`src/rtl/afifo_burst_reader.sv`:
```
// Read-side burst consumer for the async FIFO: pops cmd_len words into a 2-entry skid buffer and streams them out.
// Optional stall abort is compiled in with `define FIFO_READER_TIMEOUT_EN.
module afifo_burst_reader #(
  parameter int Width         = 12,
  parameter int LenWidth      = 8,
  parameter int TimeoutCycles = 16
) (
  input  logic                rclk,
  input  logic                dirclr,
  input  logic                cmd_trigger,
  input  logic [LenWidth-1:0] cmd_len,
  output logic                cmd_ready,
  output logic                fifo_rtrigger,
  input  logic [Width-1:0]    fifo_rdata,
  input  logic                fifo_rok,
  output logic                out_valid,
  output logic [Width-1:0]    out_data,
  output logic                out_last,
  input  logic                out_ready,
  output logic                done,
`ifdef FIFO_READER_TIMEOUT_EN
  output logic                timeout,
`endif
  output logic [LenWidth-1:0] words_read
);

  if (TimeoutCycles < 1) begin : g_bad_timeout
    $error("afifo_burst_reader: TimeoutCycles must be >= 1");
  end

  typedef enum logic [1:0] {S_IDLE, S_READ, S_DONE} state_t;

  state_t              state_q, state_d;
  logic [LenWidth-1:0] remaining_q, remaining_d;
  logic [LenWidth-1:0] words_read_q, words_read_d;
  logic [1:0]          count_q, count_d;
  logic                wr_ptr_q, wr_ptr_d;
  logic                rd_ptr_q, rd_ptr_d;
  logic [Width-1:0]    buf_dat_q [2];
  logic [Width-1:0]    buf_dat_d [2];
  logic [1:0]          buf_last_q, buf_last_d;
  logic                push, pull;

`ifdef FIFO_READER_TIMEOUT_EN
  localparam int StallW = $clog2(TimeoutCycles + 1);
  logic [StallW-1:0] stall_q, stall_d;
  logic              timed_out_q, timed_out_d;
  assign timeout = (state_q == S_DONE) && timed_out_q;
`endif

  // Pop request depends only on flops, so out_ready/fifo_rok never reach it combinationally.
  assign fifo_rtrigger = (state_q == S_READ) && (remaining_q != '0) && (count_q != 2'd2);
  assign push          = fifo_rtrigger && fifo_rok;
  assign out_valid     = (count_q != 2'd0);
  assign pull          = out_valid && out_ready;
  assign out_data      = out_valid ? buf_dat_q[rd_ptr_q] : '0;
  assign out_last      = out_valid && buf_last_q[rd_ptr_q];
  assign cmd_ready     = (state_q == S_IDLE);
  assign done          = (state_q == S_DONE);
  assign words_read    = words_read_q;

  always_comb begin
    state_d      = state_q;
    remaining_d  = remaining_q;
    words_read_d = words_read_q;
    count_d      = count_q;
    wr_ptr_d     = wr_ptr_q;
    rd_ptr_d     = rd_ptr_q;
    buf_dat_d    = buf_dat_q;
    buf_last_d   = buf_last_q;
`ifdef FIFO_READER_TIMEOUT_EN
    stall_d      = stall_q;
    timed_out_d  = timed_out_q;
`endif

    if (push) begin
      buf_dat_d[wr_ptr_q]  = fifo_rdata;
      buf_last_d[wr_ptr_q] = (remaining_q == LenWidth'(1));
      wr_ptr_d             = ~wr_ptr_q;
      remaining_d          = remaining_q - LenWidth'(1);
      words_read_d         = words_read_q + LenWidth'(1);
    end
    if (pull) rd_ptr_d = ~rd_ptr_q;

    case ({push, pull})
      2'b10:   count_d = count_q + 2'd1;
      2'b01:   count_d = count_q - 2'd1;
      default: count_d = count_q;
    endcase

`ifdef FIFO_READER_TIMEOUT_EN
    // Abort by zeroing remaining: already-buffered words still drain, no out_last is ever tagged.
    if (push) begin
      stall_d = '0;
    end else if (fifo_rtrigger && !fifo_rok) begin
      if (stall_q == StallW'(TimeoutCycles - 1)) begin
        stall_d     = '0;
        remaining_d = '0;
        timed_out_d = 1'b1;
      end else begin
        stall_d = stall_q + StallW'(1);
      end
    end
`endif

    case (state_q)
      S_IDLE: begin
        if (cmd_trigger) begin
          words_read_d = '0;
          remaining_d  = cmd_len;
          state_d      = (cmd_len != '0) ? S_READ : S_DONE;
`ifdef FIFO_READER_TIMEOUT_EN
          stall_d      = '0;
          timed_out_d  = 1'b0;
`endif
        end
      end
      S_READ: begin
        if (pull && out_last && (remaining_q == '0)) state_d = S_DONE;
`ifdef FIFO_READER_TIMEOUT_EN
        if (timed_out_q && (count_q == 2'd0)) state_d = S_DONE;
`endif
      end
      S_DONE:  state_d = S_IDLE;
      default: state_d = S_IDLE;
    endcase
  end

  always_ff @(posedge rclk or posedge dirclr) begin
    if (dirclr) begin
      state_q      <= S_IDLE;
      remaining_q  <= '0;
      words_read_q <= '0;
      count_q      <= 2'd0;
      wr_ptr_q     <= 1'b0;
      rd_ptr_q     <= 1'b0;
      buf_dat_q[0] <= '0;
      buf_dat_q[1] <= '0;
      buf_last_q   <= 2'b00;
`ifdef FIFO_READER_TIMEOUT_EN
      stall_q      <= '0;
      timed_out_q  <= 1'b0;
`endif
    end else begin
      state_q      <= state_d;
      remaining_q  <= remaining_d;
      words_read_q <= words_read_d;
      count_q      <= count_d;
      wr_ptr_q     <= wr_ptr_d;
      rd_ptr_q     <= rd_ptr_d;
      buf_dat_q    <= buf_dat_d;
      buf_last_q   <= buf_last_d;
`ifdef FIFO_READER_TIMEOUT_EN
      stall_q      <= stall_d;
      timed_out_q  <= timed_out_d;
`endif
    end
  end

endmodule

```
`config.mk`:
```
export PLATFORM = ihp-sg13g2
export DESIGN_NAME = afifo_burst_reader
export DESIGN_NICKNAME = d
export VERILOG_FILES = /design/src/rtl/afifo_burst_reader.sv
export SDC_FILE = /design/constraint.sdc
export NUM_CORES = 1
export LEC_CHECK = 0
export BUFFER_PORTS_ARGS = -buffer_cell sg13g2_buf_2
export CORE_MARGIN = 20
export CORE_UTILIZATION = 60
export CTS_CLUSTER_SIZE = 6
export DETAILED_ROUTE_END_ITERATION = 10
export PLACE_DENSITY = 0.95
export SYNTH_ARGS = -nofsm -noshare
export SYNTH_HDL_FRONTEND = slang
export SYNTH_SLANG_ARGS = --single-unit
```
`constraint.sdc`:
```
create_clock -name rclk -period 3 [get_ports rclk]
set_input_delay 0.3 -clock rclk [delete_from_list [all_inputs] [get_ports rclk]]
set_output_delay 0.3 -clock rclk [all_outputs]
set_load 0.05 [all_outputs]
```
After elaboration in Yosys (flattened, before gate mapping):

Index checks and enable logic that the tools add are counted.

* bits in registers: 48
* output and inout port bits: 25
* logic and storage cells: 70

* $add $sub $neg: 4
* order comparisons: 6
* eq/ne operators: 8
* mux-type cells: 23
* bitwise logic cells: 4
* reduce and logical (&&, ||, !) cells: 16

Operators by type and width (number)
* $mux W12: 5
* $mux W8: 6
* $bwmux W24: 1
* $reduce_bool A8 Y1: 2
* $demux W12 S1: 1
* $logic_and A1 B1 Y1: 9
* $add A8 B1 Y8 const B: 1
* $eq A8 B1 Y1 const B: 1
* $logic_not A8 Y1: 1
* $pmux W2 S2: 2
* $sub A8 B1 Y8 const B: 1
* $mux W2: 3
* $eq A2 B1 Y1 const B: 2
* $eq A2 B2 Y1 const B: 2
* $ge A2 B2 Y1 const B: 2
* $lt A1 B2 Y1 const B: 2
* $ne A2 B2 Y1 const B: 2
* $not A1 Y2: 2
* $reduce_bool A2 Y1: 2
* $mux W1: 3
* $add A2 B1 Y2 const B: 1
* $bwmux W2: 1
* $logic_not A2 Y1: 1
* $lt A2 B1 Y1 const B: 1
* other kinds (6): 7

Depth between registers and ports, before layout:

Gate-level depths: netlist of run 1.

* depth in word-level cells: 7
* gate-level depth with buffers: 7
* depth with buffers taken out: 5

Least setup slack after synthesis of run 1:

No wires, ideal clock.

* kind: reg-to-reg
* start: register state_q[1]
* end: register remaining_q[3]
* arrival time: 1169 ps
* required time: 2878 ps
* slack: 1709 ps
* stages on the path, launching flop included: 6
* buffers on the path: 2
* clock period less this slack: 1291 ps
* path through: dfrbpq_1 -> nor2_1 -> and2_1 -> buf_1 -> buf_1 -> mux2_1

* elaborated cells on any way between the ends: 8
* classes of those cells: eq/ne: 1; mux: 3; reduce/logical: 4

RTL lines
* start, declared: line 33 `state_t state_q, state_d;`
* start signal, assigned: line 145 `state_q <= state_d;`
* $logic_not A2 Y1
* named net cmd_ready: line 12 `output logic cmd_ready,`
* $mux W8: line 106 `case (state_q)`
* named net remaining_d[3]: line 34 `logic [LenWidth-1:0] remaining_q, remaining_d;`
* end signal, assigned: line 146 `remaining_q <= remaining_d;`
* end, declared: line 34

The timed path passes the listed nets, and every way through them passes these cells.
A chain may end at the register's enable or synchronous reset.

Worst setup path in the final report of run 1:

* start: register state_q[0]
* end: register buf_dat_q[19] (netlist name)

* word-level cells in the longest chain between the ends: 4

Ends and longest elaborated chain
* $eq A2 B1 Y1: line 52 `assign fifo_rtrigger = (state_q == S_READ) && (remaining_q != '0) && (count_q != 2'd2);`
* $logic_and A1 B1 Y1 (2 in a row): line 52
* $logic_and A1 B1 Y1: line 53 `assign push = fifo_rtrigger && fifo_rok;`
* end signal, assigned: line 151 `buf_dat_q <= buf_dat_d;`
* end, declared: line 39 `logic [Width-1:0] buf_dat_q [2];`

No other way between the ends.

==> results by group, run 1 <==
Timing
  – Final Setup Violations: 0
  – Pins over their fanout limit: 0
  – Min Clock Period, post-route: 1.68 ns
  – Slew Viols, Final: 0
  – Tcrit/Tclk final: 0.559
  – Slew HR: 0.849
  – Final hold violations: 0
  – RSZ-0062 raised after global routing: no
  – Fin Setup TNS: 0 ns
  – Worst-margin pin slew: roughly 0.38 ns
  – F_max: 597 MHz
  – Clock skew: 0.00382 ns

Logic synthesis
  – Top-area cell type share of the netlist area: 0.531
  – Main combinational cell family by area after synthesis: simple AND/OR/NAND/NOR gates
  – Yosys warns: 1
  – Yosys top cell by area: dfrbpq_1
  – Syn Inst Count: roughly 240
  – Mux contribution to synthesized area: 0.112
  – Synth Register Bits: 48
  – Simple-Gate Fraction of Synth Area: 0.199
  – Post-synthesis xor/xnor area fraction: 0.0361
  – Compound-cell area share of the yosys netlist: 0.0725
  – Syn_nets: 264
  – Synth cell types: 32
  – Top post-synthesis cells by area: dfrbpq_1, mux2_1, a21oi_1
  – Synth Area per Inst: 18.5 um2
  – Register area share after synthesis: 0.531
  – Netlist area before placement: approximately 4400 um2

Setup path
  – Slowest stage cell, crit path: nand3_1
  – Startpoint Class: flip-flop
  – FF-to-FF Start: state_q[0]
  – Critical path startpoint: state_q[0]
  – Max incr delay on CP: 0.34 ns
  – Worst Path Max Fanout: 8
  – WP data required: 3.11 ns
  – CP Class: reg2reg
  – Worst EP arrival: 1.79 ns
  – Crit-path cells: nor2b_2 -> nand3_1 -> nor3_2 -> buf_1 -> mux2_2
  – Critical path capture point type: flip-flop

Finish
  – Fin cells: 302
  – Final core occ: 0.700
  – Most frequent cells in the layout: buf_2, dfrbpq_1, mux2_1, nand2_1, a21oi_1
  – Layout area overhead: 12.4%
  – Most common cell after layout, fill and taps aside: buf_2
  – NumNets Final: 329
  – Share of cells above drive strength 1: 0.222
  – # diodes: 0

CTS
  – Post-CTS sizing: 0
  – Hold_buf cts: 0
  – Max clock buf depth: 2
  – Num CTS Buffers: 9
  – Clock transition at the registers of the reported paths: ~0.04 ns
  – CTS tree: done
  – H-tree depth: 3
  – CTS sink count: 48
  – Post-CTS setup buffer count: 0
  – Clock Root Buffer: buf_4
  – Worst skew pair latency: 0.23 ns

Global route
  – Initial antenna violation count: 0
  – Global Route Usage Sum: 0.0700
  – Vias in the first global route: 1849
  – First-pass GRT wire length: 12300 um
  – Pin count of the biggest net entering global routing: 9
  – Gr ovfl total: 0

Placement
  – Port bufs: 49
  – Hpwl dp: 6310 um
  – RePlAce Congestion: 0.525
  – Placed cells: roughly 290

Routing
  – First drt pass iteration count: 4
  – Total Routed Length: 7750 um
  – DR vias/cell: a little over 6
  – Starting DRC count in detailed routing: between 100 and 150
  – Antenna-violating nets left: 0
  – # DRC: 0
  – Wl on Metal2: 4430 um
  – Metal4 Routed Length: 136 um
  – Routed via count: 1824
  – Metal3 WL: 3190 um
  – Wire per inst: 25.7 um

Die
  – Initial Util: 0.623
  – Number of I/O pins: 50
  – Die Y-Extent: between 100 and 150 um
  – Die Wd: 126 um
  – Total die area: 15800 um2
  – Placeable Area: just over 7000 um2
  – Site Rows: 22
  – Tap cells: 0

Power
  – Peak VDD IR: 2110 uV
  – Tot Pwr: between 1 and 1.5 mW
  – Pleak: around 160 nW
  – Total power per unit cell area: 228 nW/um2

Hold path
  – Hold crit path type: in2reg
  – Hold Startpoint: cmd_len[6]

Run
  – Max_cap viols: 0

Outcome
  – Status: completed
==> cells by family after synthesis <==
family                 after synthesis
AND/OR/NAND/NOR                     95
multiplexers                        27
AO/OA/AOI/OAI                       34
XOR/XNOR                            11
flip-flops                          48
buffers and inverters               24
==> final timing paths <==
kind	slack, ns	end	depth (start not counted)
hold reg to reg	0.29	buf_last_q[1]	2
min in group asynchronous	0.37	state_q[1]	2
setup / recovery	1.32	buf_dat_q[19]	5
max in group asynchronous	2.13	words_read[6]	4
hold / removal	0.24	remaining_q[6]	3
setup reg to reg	1.32	buf_dat_q[19]	5
==> worst max-delay path, delay by kind of cell (launching register included) <==
family	cells	cell delay, ns
mux	1	0.22
flops	1	0.23
simple gates	3	0.84
buf+inv	1	0.27
==> power breakdown <==
group | internal [mW] | total [mW] | switching (mW)
Clock | 0.110 | 0.236 | 0.126
Combinational | 0.0147 | 0.0343 | 0.0195
Sequential | 0.861 | 0.862 | 0.000985
Total | 0.985 | 1.13 | 0.147
==> metrics by stage <==
step | hold slack [ns] | instance area (um2) | setup slack [ns]
floorplan | 0.263 | 4430 | 1.65
global placement | 0.279 | 4840 | 1.44
detailed placement | 0.285 | 4840 | 1.32
CTS | 0.228 | 4970 | 1.32
global route | 0.232 | 4970 | 1.21
finish | 0.239 | 4970 | 1.32
==> cells in the mapped netlist <==
cell       n
dfrbpq_1  48
mux2_1    24
nand2_1   20
a21oi_1   19
nand2b_1  17
nor2_1    16
inv_1     12
nand3_1    9
o21ai_1    9
buf_1      7
nor4_1     7
xnor2_1    7
a22oi_1    5
nor2b_1    5
xor2_1     4
and3_1     3
buf_8      3
mux2_2     3
nor3_1     3
and2_1     2
and4_1     2
buf_4      2
nand4_1    2
nor3_2     2
a21o_1     1
nand2b_2   1
nand3b_1   1
nor2_2     1
nor2b_2    1
nor4_2     1
or2_1      1
or4_1      1
==> flip-flops by register name, summed over array words and instances, names as in the netlist <==
name,count
count_q,2
words_read,8
state_q,2
wr_ptr_q,1
buf_last_q,2
buf_dat_q,24
rd_ptr_q,1
remaining_q,8
==> layer usage <==
layer,vias up,global-route usage,part of all wire
Metal1,987,-,-
Metal2,808,0.192,0.57
Metal4,0,0,0.018
Metal5,-,0,0
Metal3,29,0.100,0.41
==> final cells by class <==
cell class / instances / area (um2)
Multi-Input combinational cell: 167 / 1860
Fill cell: 323 / 2130
Clock buffer: 9 / 131
Inverter: 12 / 65.3
Sequential cell: 48 / 2350
Timing Repair Buffer: 66 / 568
No activity file was read; power rests on OpenSTA's default activity.
==> run 2: changes to the inputs <==
--- a/config.mk
+++ b/config.mk
@@ -7,10 +7,10 @@
 export LEC_CHECK = 0
 export BUFFER_PORTS_ARGS = -buffer_cell sg13g2_buf_2
 export CORE_MARGIN = 20
-export CORE_UTILIZATION = 60
+export CORE_UTILIZATION = 55
 export CTS_CLUSTER_SIZE = 6
 export DETAILED_ROUTE_END_ITERATION = 10
-export PLACE_DENSITY = 0.95
+export PLACE_DENSITY = 0.92
 export SYNTH_ARGS = -nofsm -noshare
 export SYNTH_HDL_FRONTEND = slang
 export SYNTH_SLANG_ARGS = --single-unit
==> constraint.sdc (replaced) <==
create_clock -name rclk -period 1.6 [get_ports rclk]
set_input_delay 0.16 -clock rclk [delete_from_list [all_inputs] [get_ports rclk]]
set_output_delay 0.16 -clock rclk [all_outputs]
set_load 0.05 [all_outputs]
==> run 2 against run 1 <==
Compared with the run above: cell count rose by 0.99%; clock skew up 0.0021 ns; combinational power rose by 91%; first-iteration DRC count up 9.8%; utilization down 5.5 points; via count is 0.71% higher; sequential power rose by 88%; flip-flop and latch count unchanged; die area is 6.2% higher; count of clock-buffer cells in the layout unchanged; sequential share of layout area shrank 0.34 points; critical endpoint is now buf_dat_q[5]; largest power group unchanged.
==> results by group, run 2 (synthesized netlist as in run 1, its figures left out) <==
Outcome
  – Status: completed

Timing
  – Clock skew: 0.00589 ns
  – Fin Setup TNS: 0 ns
  – Final hold violations: 0
  – Min Clock Period, post-route: 1.40 ns
  – F_max: 712 MHz
  – Final Setup Violations: 0
  – RSZ-0062 raised after global routing: no
  – Slew HR: 0.848
  – Slew Viols, Final: 0
  – Tcrit/Tclk final: 0.878
  – Worst-margin pin slew: 0.380 ns
  – Pins over their fanout limit: 0

Finish
  – Share of cells above drive strength 1: 0.226
  – Final core occ: 0.645
  – # diodes: 0
  – Most flops, register: buf_dat_q
  – NumNets Final: 332
  – Most frequent cells in the layout: buf_2, dfrbpq_1, mux2_1, nand2_1, a21oi_1
  – Most common cell after layout, fill and taps aside: buf_2
  – Layout area overhead: 13.2%
  – Max reg flops: 24
  – Fillcell total: 392
  – Multi-input gate area: approximately 1900 um2
  – Storage element area: 2350 um2

Routing
  – DR vias/cell: 6.02
  – Total Routed Length: around 7600 um
  – # DRC: 0
  – First drt pass iteration count: 4
  – Starting DRC count in detailed routing: 123
  – Metal4 Routed Length: around 190 um
  – Wl on Metal2: between 4000 and 5000 um
  – Antenna-violating nets left: 0
  – Wire per inst: 24.9 um
  – Routed via count: 1837
  – Metal3 WL: around 3200 um

Global route
  – Global Route Usage Sum: 0.0630
  – Gr ovfl total: 0
  – Pin count of the biggest net entering global routing: 9
  – Initial antenna violation count: 0
  – First-pass GRT wire length: roughly 12000 um
  – Vias in the first global route: 1848

Hold path
  – Hold Startpoint: cmd_len[6]
  – Hold crit path type: in2reg

Placement
  – RePlAce Congestion: 0.540
  – Hpwl dp: 6240 um
  – Port bufs: 49

CTS
  – Hold_buf cts: 0
  – Clock transition at the registers of the reported paths: about 0.05 ns
  – Worst skew pair latency: 0.23 ns
  – Post-CTS sizing: 0
  – Max clock buf depth: 2
  – Post-CTS setup buffer count: 0
  – CTS tree: done
  – H-tree depth: 3
  – CTS sink count: 48
  – Clock Root Buffer: buf_4
  – Num CTS Buffers: 9

Die
  – Site Rows: 23
  – Initial Util: 0.570
  – Die Wd: 130 um
  – Total die area: between 15000 and 20000 um2
  – Tap cells: 0
  – Placeable Area: 7760 um2
  – Number of I/O pins: 50
  – Die Y-Extent: 130 um

Run
  – Max_cap viols: 0

Setup path
  – Worst Path Max Fanout: 8
  – End of the critical path: buf_dat_q[5]
  – Worst EP arrival: 1.51 ns
  – Critical path capture point type: flip-flop
  – Critical path startpoint: remaining_q[1]
  – Startpoint Class: flip-flop
  – FF-to-FF Start: remaining_q[1]
  – WP data required: 1.71 ns
  – Reg2reg setup slack: 0.20 ns
  – R2R Path End: buf_dat_q[5]
  – CP Class: reg2reg
  – Worst r2r path cells: 5

Power
  – Tot Pwr: 2.12 mW
  – Total power per unit cell area: 424 nW/um2
  – Peak VDD IR: between 2000 and 2500 uV
  – Pleak: 196 nW
## run 2: cell count changes in the layout (fill, tap and decap cells not counted), sizes merged
cell,delta
buf,+3
## run 2: layer usage
metal	up-vias	share of wire	global-route usage
Metal5	-	0	0
Metal4	0	0.025	0.00111
Metal3	36	0.42	0.0949
Metal2	809	0.56	0.166
Metal1	992	-	-
## run 2: report_power, final
part           internal (mW)  switching (mW)
logic                 0.0286          0.0369
registers               1.61         0.00157
clock network          0.206           0.234
total                   1.85           0.273
## run 2: critical path: stages (launching register included)
cell,delay [ns]
dfrbpq_1,0.22
nor4_2,0.23
nand3_1,0.21
nand3_1,0.24
buf_4,0.20
mux2_1,0.18
## run 2: worst min path at each step
stage	to	cells past startpoint	slack, ns
2_1_floorplan	remaining_q[6]	2	0.26
3_3_place_gp	buf_last_q[1]	2	0.27
3_5_place_dp	buf_last_q[1]	2	0.28
4_1_cts	remaining_q[6]	3	0.08
5_1_grt	remaining_q[6]	3	0.07
6_report	remaining_q[6]	3	0.09
## run 2: layout make-up
class,instances,share of cell area
Clock buffer,9,0.0261
Inverter,12,0.0130
Multi-Input combinational cell,167,0.371
Sequential cell,48,0.469
Timing Repair Buffer,69,0.121
## run 2: per-stage QoR
| step | hold slack, ns | cell area (um2) | instances | worst slack, ns |
|---|---|---|---|---|
| final | 0.0929 | 5010 | 305 | 0.196 |
| after CTS | 0.0846 | 5010 | 305 | 0.214 |
| after detailed placement | 0.277 | 4880 | 296 | 0.233 |
| after floorplan | 0.256 | 4430 | 239 | 0.309 |
| after global routing | 0.0739 | 5010 | 305 | 0.117 |
| after global placement | 0.273 | 4880 | 296 | 0.264 |
==> run 3: changes to the inputs <==
--- a/config.mk
+++ b/config.mk
@@ -6,6 +6,7 @@
 export NUM_CORES = 1
 export LEC_CHECK = 0
 export BUFFER_PORTS_ARGS = -buffer_cell sg13g2_buf_2
+export CORE_ASPECT_RATIO = 1.5
 export CORE_MARGIN = 20
 export CORE_UTILIZATION = 55
 export CTS_CLUSTER_SIZE = 6
==> run 3 against run 2 <==
Compared with the run above: design area about the same; flip-flop and latch count unchanged; power up 0.27%; critical path depth down 1; die area up 0.88%; clock skew down 0.00075 ns; sequential share of layout area about the same; worst setup slack better by 0.028 ns; global-route usage up 0.31 points; non-clock buffer count down 1; clock power about the same; largest cell class unchanged; highest routed layer unchanged.
==> results by group, run 3 (synthesized netlist as in run 1, its figures left out) <==
Finish
  – Layout area overhead: 13.2%
  – # diodes: 0
  – Multi-input gate area: around 1900 um2
  – Most frequent cells in the layout: buf_2, dfrbpq_1, mux2_1, nand2_1, a21oi_1
  – Most flops, register: buf_dat_q
  – Max reg flops: 24
  – Fillcell total: ~380
  – Storage element area: 2350 um2
  – Most common cell after layout, fill and taps aside: buf_2
  – Share of cells above drive strength 1: 0.230
  – NumNets Final: 331
  – Final instance area: 5010 um2

Setup path
  – Reg2reg setup slack: 0.26 ns
  – CP Class: reg2out
  – FF-to-FF Start: state_q[0]
  – R2R Path End: buf_dat_q[19]
  – Worst Path Max Fanout: 8
  – Startpoint Class: flip-flop
  – Worst r2r path cells: 5
  – Worst EP arrival: 1.22 ns
  – Critical path capture point type: output pin
  – WP data required: 1.44 ns

Global route
  – Metal3 Resource Use GR: 0.0860
  – Pin count of the biggest net entering global routing: 9
  – Routing usage on Metal4: 0
  – First-pass GRT wire length: 12000 um
  – Global Route Usage Sum: 0.0661
  – GRT busiest layer: Metal2
  – Vias in the first global route: 1789
  – Metal2 GRT Util: 0.192
  – Initial antenna violation count: 0
  – Gr ovfl total: 0

Timing
  – F_max: 727 MHz
  – Min Clock Period, post-route: roughly 1.4 ns
  – Pins over their fanout limit: 0
  – Final Setup Violations: 0
  – Slew HR: 0.859
  – RSZ-0062 raised after global routing: no
  – Slew Viols, Final: 0
  – Fin Setup TNS: 0 ns
  – Worst-margin pin slew: 0.354 ns
  – Clock skew: about 0.0051 ns
  – Tcrit/Tclk final: 0.860
  – Final hold violations: 0

Die
  – Tap cells: 0
  – Number of I/O pins: 50
  – Die Y-Extent: 150 um
  – Total die area: 17000 um2
  – Initial Util: 0.573
  – Placeable Area: 7720 um2
  – Die Wd: 113 um
  – Site Rows: 28

Routing
  – Routed via count: 1845
  – Starting DRC count in detailed routing: 138
  – # DRC: 0
  – Antenna-violating nets left: 0
  – DR vias/cell: 6.07
  – First drt pass iteration count: 4
  – Total Routed Length: 7780 um
  – Wire per inst: 25.6 um

CTS
  – Post-CTS sizing: 0
  – CTS tree: done
  – Hold_buf cts: 0
  – Num CTS Buffers: 9
  – H-tree depth: 3
  – Clock transition at the registers of the reported paths: 0.04 ns
  – Post-CTS setup buffer count: 0
  – Clock Root Buffer: buf_4
  – Max clock buf depth: 2
  – Worst skew pair latency: 0.23 ns
  – CTS sink count: 48

Hold path
  – Hold crit path type: in2reg
  – Min-Delay Endpoint: remaining_q[6]
  – Hold Path Cell Cnt: 3
  – Hold Startpoint: cmd_len[6]

Power
  – Clk pwr share: 0.209
  – Net load switching power: 0.277 mW
  – Comb power frac: 0.032
  – Peak VDD IR: between 3000 and 4000 uV
  – Pleak: about 200 nW
  – Switching fraction of total power: 0.130
  – Total power per unit cell area: 425 nW/um2
  – Sequential share of power: 0.759
  – Pint: 1.85 mW

Placement
  – Placed Area: 4880 um2
  – RePlAce Congestion: 0.517
  – Port bufs: slightly below 50
  – Hpwl dp: 6450 um

Outcome
  – Status: completed

Run
  – Max_cap viols: 0
## run 3: changes by cell type in the layout (fill, tap and decap cells not counted), sizes merged
cell / delta
buf: -1
## run 3: power by group through the flow
stage               logic [mW]  clock network, mW  registers, mW
floorplan               0.0314                  0           1.64
detailed placement      0.0679                  0           1.64
CTS                     0.0680              0.456           1.61
global route            0.0743              0.491           1.61
global placement        0.0662                  0           1.64
finish                  0.0677              0.444           1.62
## run 3: how the worst max path moves through the flow
stage / startpoint / endpoint / slack (ns) / cells past startpoint
5_1_grt: count_q[1] / out_data[6] / 0.11 / 4
6_report: count_q[1] / out_data[2] / 0.22 / 4
3_5_place_dp: state_q[0] / buf_dat_q[19] / 0.28 / 5
4_1_cts: count_q[1] / out_data[6] / 0.19 / 4
2_1_floorplan: state_q[1] / remaining_q[3] / 0.31 / 5
3_3_place_gp: state_q[0] / buf_dat_q[20] / 0.34 / 5
## run 3: final cells by class
| class | count | area share |
|---|---|---|
| Sequential cell | 48 | 0.470 |
| Timing Repair Buffer | 68 | 0.120 |
| Multi-Input combinational cell | 167 | 0.371 |
| Clock buffer | 9 | 0.0261 |
| Inverter | 12 | 0.0130 |
## run 3: critical path, stage by stage (launching register included)
cell and delay [ns]:
dfrbpq_1 0.23, nor2_1 0.31, buf_1 0.24, a21oi_1 0.06, buf_2 0.15
## run 3: through the flow
step,util,power [mW],setup WS [ns],cells,hold slack (ns)
floorplan,-,1.67,0.309,239,0.256
global placement,0.632,1.70,0.338,295,0.274
detailed placement,0.632,1.70,0.278,295,0.280
CTS,0.648,2.14,0.190,304,0.0878
global route,0.648,2.18,0.112,304,0.0844
finish,0.648,2.13,0.224,304,0.0979
## run 3: metal layers
| layer | part of all wire | wire length (um) |
|---|---|---|
| Metal2 | 0.60 | 4650 |
| Metal4 | 0.032 | 247 |
| Metal5 | 0 | 0 |
| Metal3 | 0.37 | 2880 |
